[src/rtl/thcattus_uart_rx.sv]
// 8N1 UART receiver: oversamples the line at the system clock and packs
// DATA_WIDTH bytes (LSB first, byte 0 in [7:0]) into one AXI-Stream beat.
module thcattus_uart_rx #(
    parameter int DATA_WIDTH = 4,
    parameter int CLOCK_FREQ = 50_000_000,
    parameter int BAUD_RATE  = 115200
) (
    input  logic                      axis_aclk,
    input  logic                      axis_areset,
    input  logic                      uart_rx,
    output logic                      axis_tvalid,
    input  logic                      axis_tready,
    output logic [DATA_WIDTH*8-1:0]   axis_tdata,
    output logic                      rx_frame_error,
    output logic                      rx_overrun
);
    localparam int CPB  = CLOCK_FREQ / BAUD_RATE;
    localparam int HALF = CPB / 2;
    localparam int BW   = (CPB > 1) ? $clog2(CPB) : 1;
    localparam int BCW  = (DATA_WIDTH > 1) ? $clog2(DATA_WIDTH) : 1;

    typedef enum logic [1:0] {S_IDLE, S_START, S_DATA, S_STOP} state_t;

    state_t                    r_state;
    logic [BW-1:0]             r_baud_cnt;
    logic [2:0]                r_bit_cnt;
    logic [BCW-1:0]            r_byte_cnt;
    logic [7:0]                r_shift;
    logic [DATA_WIDTH*8-1:0]   r_word;
    logic                      r_rx_m;
    logic                      r_rx_s;

    logic                      w_baud_done;
    logic                      w_half_done;
    logic                      w_last_lane;
    logic [DATA_WIDTH*8-1:0]   w_full;

    assign w_baud_done = (r_baud_cnt == BW'(CPB - 1));
    assign w_half_done = (r_baud_cnt == BW'(HALF - 1));
    assign w_last_lane = (r_byte_cnt == BCW'(DATA_WIDTH - 1));

    // Completed word: lower lanes from r_word, top lane is the byte just received.
    always_comb begin
        w_full = r_word;
        w_full[(DATA_WIDTH-1)*8 +: 8] = r_shift;
    end

    always_ff @(posedge axis_aclk or posedge axis_areset) begin
        if (axis_areset) begin
            r_rx_m <= 1'b1;
            r_rx_s <= 1'b1;
        end else begin
            r_rx_m <= uart_rx;
            r_rx_s <= r_rx_m;
        end
    end

    always_ff @(posedge axis_aclk or posedge axis_areset) begin
        if (axis_areset) begin
            r_state        <= S_IDLE;
            r_baud_cnt     <= '0;
            r_bit_cnt      <= '0;
            r_byte_cnt     <= '0;
            r_shift        <= '0;
            r_word         <= '0;
            axis_tvalid    <= 1'b0;
            axis_tdata     <= '0;
            rx_frame_error <= 1'b0;
            rx_overrun     <= 1'b0;
        end else begin
            rx_frame_error <= 1'b0;
            rx_overrun     <= 1'b0;
            if (axis_tvalid && axis_tready)
                axis_tvalid <= 1'b0;

            case (r_state)
                S_IDLE: begin
                    if (!r_rx_s) begin
                        r_state    <= S_START;
                        r_baud_cnt <= '0;
                    end
                end
                S_START: begin
                    if (w_half_done) begin
                        r_baud_cnt <= '0;
                        r_bit_cnt  <= '0;
                        r_state    <= r_rx_s ? S_IDLE : S_DATA;
                    end else begin
                        r_baud_cnt <= r_baud_cnt + 1'b1;
                    end
                end
                S_DATA: begin
                    if (w_baud_done) begin
                        r_baud_cnt <= '0;
                        r_shift    <= {r_rx_s, r_shift[7:1]};
                        if (r_bit_cnt == 3'd7)
                            r_state <= S_STOP;
                        else
                            r_bit_cnt <= r_bit_cnt + 1'b1;
                    end else begin
                        r_baud_cnt <= r_baud_cnt + 1'b1;
                    end
                end
                S_STOP: begin
                    // Leave at mid stop bit so a start bit with no idle gap is caught.
                    if (w_baud_done) begin
                        r_baud_cnt <= '0;
                        r_state    <= S_IDLE;
                        if (!r_rx_s) begin
                            rx_frame_error <= 1'b1;
                            r_byte_cnt     <= '0;
                        end else if (w_last_lane) begin
                            r_byte_cnt <= '0;
                            if (!axis_tvalid || axis_tready) begin
                                axis_tdata  <= w_full;
                                axis_tvalid <= 1'b1;
                            end else begin
                                rx_overrun <= 1'b1;
                            end
                        end else begin
                            r_word[r_byte_cnt*8 +: 8] <= r_shift;
                            r_byte_cnt <= r_byte_cnt + 1'b1;
                        end
                    end else begin
                        r_baud_cnt <= r_baud_cnt + 1'b1;
                    end
                end
                default: r_state <= S_IDLE;
            endcase
        end
    end
endmodule

[config.mk]
export PLATFORM = asap7
export DESIGN_NAME = thcattus_uart_rx
export DESIGN_NICKNAME = d
export VERILOG_FILES = /design/src/rtl/thcattus_uart_rx.sv
export SDC_FILE = /design/constraint.sdc
export NUM_CORES = 1
export LEC_CHECK = 0
export BUFFER_PORTS_ARGS = -buffer_cell BUFx2_ASAP7_75t_R
export CORE_AREA = 2 2 13 14.2
export CORNER = WC
export DETAILED_ROUTE_END_ITERATION = 12
export DIE_AREA = 0 0 15 16.2
export PLACE_DENSITY = 0.61
export RECOVER_POWER = 100
export SLEW_MARGIN = 20
export SYNTH_ARGS = -nofsm -noshare
export SYNTH_HDL_FRONTEND = slang
export SYNTH_SLANG_ARGS = --single-unit
[constraint.sdc]
# times in ps, capacitances in fF
create_clock -name axis_aclk -period 800 [get_ports axis_aclk]
set_input_delay 80 -clock axis_aclk [delete_from_list [all_inputs] [get_ports axis_aclk]]
set_output_delay 80 -clock axis_aclk [all_outputs]
set_load 1 [all_outputs]
==> impl_metrics.yaml <==
global_routing:
  grt_max_degree: 36
  grt_overflow_total: 0
  track_usage_pct: 5.121
  grt_pass1_vias: 3227
  grt_pass1_wl_um: 1656
floorplanning:
  core_area_sq_um: 129.6
  start_util_pct: 44.62
  dieArea_sq_um: 243.0
  num_io_pins: 39
  row_count: 44
  die-width_um: 15
  die_h_um: 16.20
cells_and_area:
  drive_gt1_share_pct: 23.20
  fill_cells: 694
  synthToLayoutAreaGrowth_pct: 15.86
  final_nets: 486
  instances_no_fill: 575
  layout_common_cells: "DFFASRHQNx1, TIEHIx1, AOI21x1"
  antenna_cells: 0
setup_path:
  rr_startpoint: "r_baud_cnt[0]"
  cp_cell_sequence: "OR2x2, OR5x1, NOR3x1, AND4x1, OR3x1"
  critPathLaunchType: "register"
  slowest_stage: "DFFASRHQNx1"
  crit_start: "r_baud_cnt[0]"
  cp_max_fo: 15
  critPathKind: "register to register"
  slowest_delay_ps: 128
  critical_path_buf_inv_count: 0
  crit_family: "simple AND/OR/NAND/NOR gates"
  crit_required_ps: 865
  arrival_ps: 662
  cp-end-kind: "register"
sta:
  hold_viol: 0
  setup_tns_ps: 0
  rsz0062_at_grt: "no"
  hold_slack_ps: 7.386
  post-route-period-util_pct: 74.63
  relSlewSlack_pct: -45.83
  fin_worst_skew_ps: 7.454
  tightestPinTransition_ps: 466.7
  setup_viol: 0
  fmax_mhz: 1675
  drv_slew: 36
  setup_slack_ps: 202.9
  period_needed_ps: 597.1
clock_tree:
  cts_tree: "done"
  postCtsResizedCells: 0
  root_buffer: "BUFx4"
  cts-buffers-inserted: 9
  insertion_delay_ps: 93
  cts_sinks: 85
  clkSlewWorstSetupHoldPaths_ps: 39
  cts_max_path_buffers: 2
  htree_levels: 3
synth:
  yosys-top-cells-area: "DFFASRHQNx1, AOI21x1, AND3x1"
  yosysWarnings: 1
  synthFlopType: "DFFASRHQNx1"
  seq_area_frac_synth_pct: 55.72
  syn_area_sq_um: 57.82
  ys_types: 27
  syn_area_per_cell_sq_um: 0.1571
  synth_top_area_share_pct: 55.72
  synth_top_area_cell: "DFFASRHQNx1"
  synthCells: 368
  synthArstFlopShare_pct: 100.0
  ys_seq_elements: 85
routing:
  ant_nets: 0
  wl_per_cell_um: 1.730
  drt-initial-drc-count: 100
  vias: 3512
  routed_wl_um: 995
  drcViolationCount: 0
  drtPass1Iterations: 3
  detail_route.vias_per_cell: 6.108
pwr:
  pwr-share-seq_pct: 49.6
  comb_power_share_pct: 3.9
  p_int_w: 0.00009684
  powerDensity_nw_per_um2: 2006
  worst_ir_drop_vdd_mv: 0.9656
  power.switching_w: 0.00003686
  power_w: 0.0001344
  sw_frac_of_total_pct: 27.42
  pwr-share-clk_pct: 46.5
  p_leak_nw: 700.4
placed_design:
  dp.cells: 558
  place.gp.congestion: 0.5288
  portBuffers: 38
  hpwl_um: 721.3
  detailedPlace.worstSlack_ps: 203.0
flow_run:
  drv_cap: 0
status:
  violations: "max-slew violations"
  status: "complete, but fails checks"
hold_path:
  min_from: "uart_rx"
  worstHoldPathType: "input pin to register"
-- power by group through the flow --
stage                logic [W]  clock network (W)  registers, W
detailed placement  0.00000517                  0     0.0000688
finish              0.00000530          0.0000625     0.0000666
CTS                 0.00000524          0.0000632     0.0000666
floorplan           0.00000435                  0     0.0000690
global route        0.00000585          0.0000663     0.0000666
global placement    0.00000515                  0     0.0000688
-- final cells by class --
class	count	area [sq um]	area share [%]
clock buffers	14	1.648	2.459
inverters	50	2.187	3.264
clock inverters	2	0.1604	0.2394
well taps	88	2.566	3.830
repair buffers	45	3.281	4.897
multi-input cells	206	21.21	31.66
tie cells	85	3.718	5.550
flip-flops and latches	85	32.22	48.10
-- synthesized netlist by cell type (2+ instances only) --
cell	n
DFFASRHQNx1	85
AOI21x1	64
INVx1	50
AND3x1	48
AND2x2	31
BUFx2	21
NAND2x1	10
OR3x1	10
OA21x2	7
AO21x1	5
OAI21x1	5
OR2x2	5
AND4x1	3
BUFx6f	3
NOR3x1	3
AO211x2	2
BUFx3	2
OR5x1	2
OR5x2	2
XNOR2x2	2
XOR2x2	2
-- flip-flops by register name, indices dropped and copies added, names as in the netlist --
| signal | count |
|---|---|
| axis_tdata | 32 |
| r_word | 24 |
| r_baud_cnt | 9 |
| r_shift | 8 |
| r_bit_cnt | 3 |
| r_byte_cnt | 2 |
| r_state | 2 |
| axis_tvalid | 1 |
| r_rx_m | 1 |
| r_rx_s | 1 |
| rx_frame_error | 1 |
| rx_overrun | 1 |
-- worst register-to-register path, stage by stage, from the launching register on --
cell and delay, ps:
DFFASRHQNx1 128, OR2x2 52, OR5x1 114, NOR3x1 106, AND4x1 126, OR3x1 44
-- cells by family after synthesis --
logic type	Yosys count	share of synthesized area, %
simple gates	117	18.46
compound gates	85	17.15
flops	85	55.72
buf+inv	76	7.489
xor+xnor	4	1.109
other cells	1	0.07564
-- per-layer routing --
layer | track usage [%] | vias up | wire, um
M1 | - | 1344 | -
M2 | 11.91 | 2027 | 418
M3 | 10.14 | 111 | 504
M4 | 1.520 | 30 | 49
M5 | 1.372 | 0 | 23
M6 | 0 | 0 | 0
M7 | 0 | - | 0
-- final timing paths --
path | to | slack [ps] | cells past startpoint
worst max register to register | r_byte_cnt[1] | 203 | 5
worst max-delay path | r_byte_cnt[1] | 203 | 5
worst min register to register | r_rx_s | 68 | 1
max in group asynchronous | axis_tdata[8] | 440 | 3
min in group asynchronous | axis_tdata[26] | 108 | 2
worst min-delay path | r_rx_m | 7 | 2
-- per-stage QoR --
step	util (%)	cell area [sq um]
after floorplan	-	61.50
after global placement	50.28	65.16
after detailed placement	50.28	65.16
after CTS	51.73	67.04
after global routing	51.70	67.00
final	51.70	67.00
-- repair_timing --
item / in CTS / in global routing
hold buffers: 1 / 0
endpoints found under the hold margin: 1 / 0
setup buffers: 0 / 0
No activity file was read; power rests on OpenSTA's default activity.
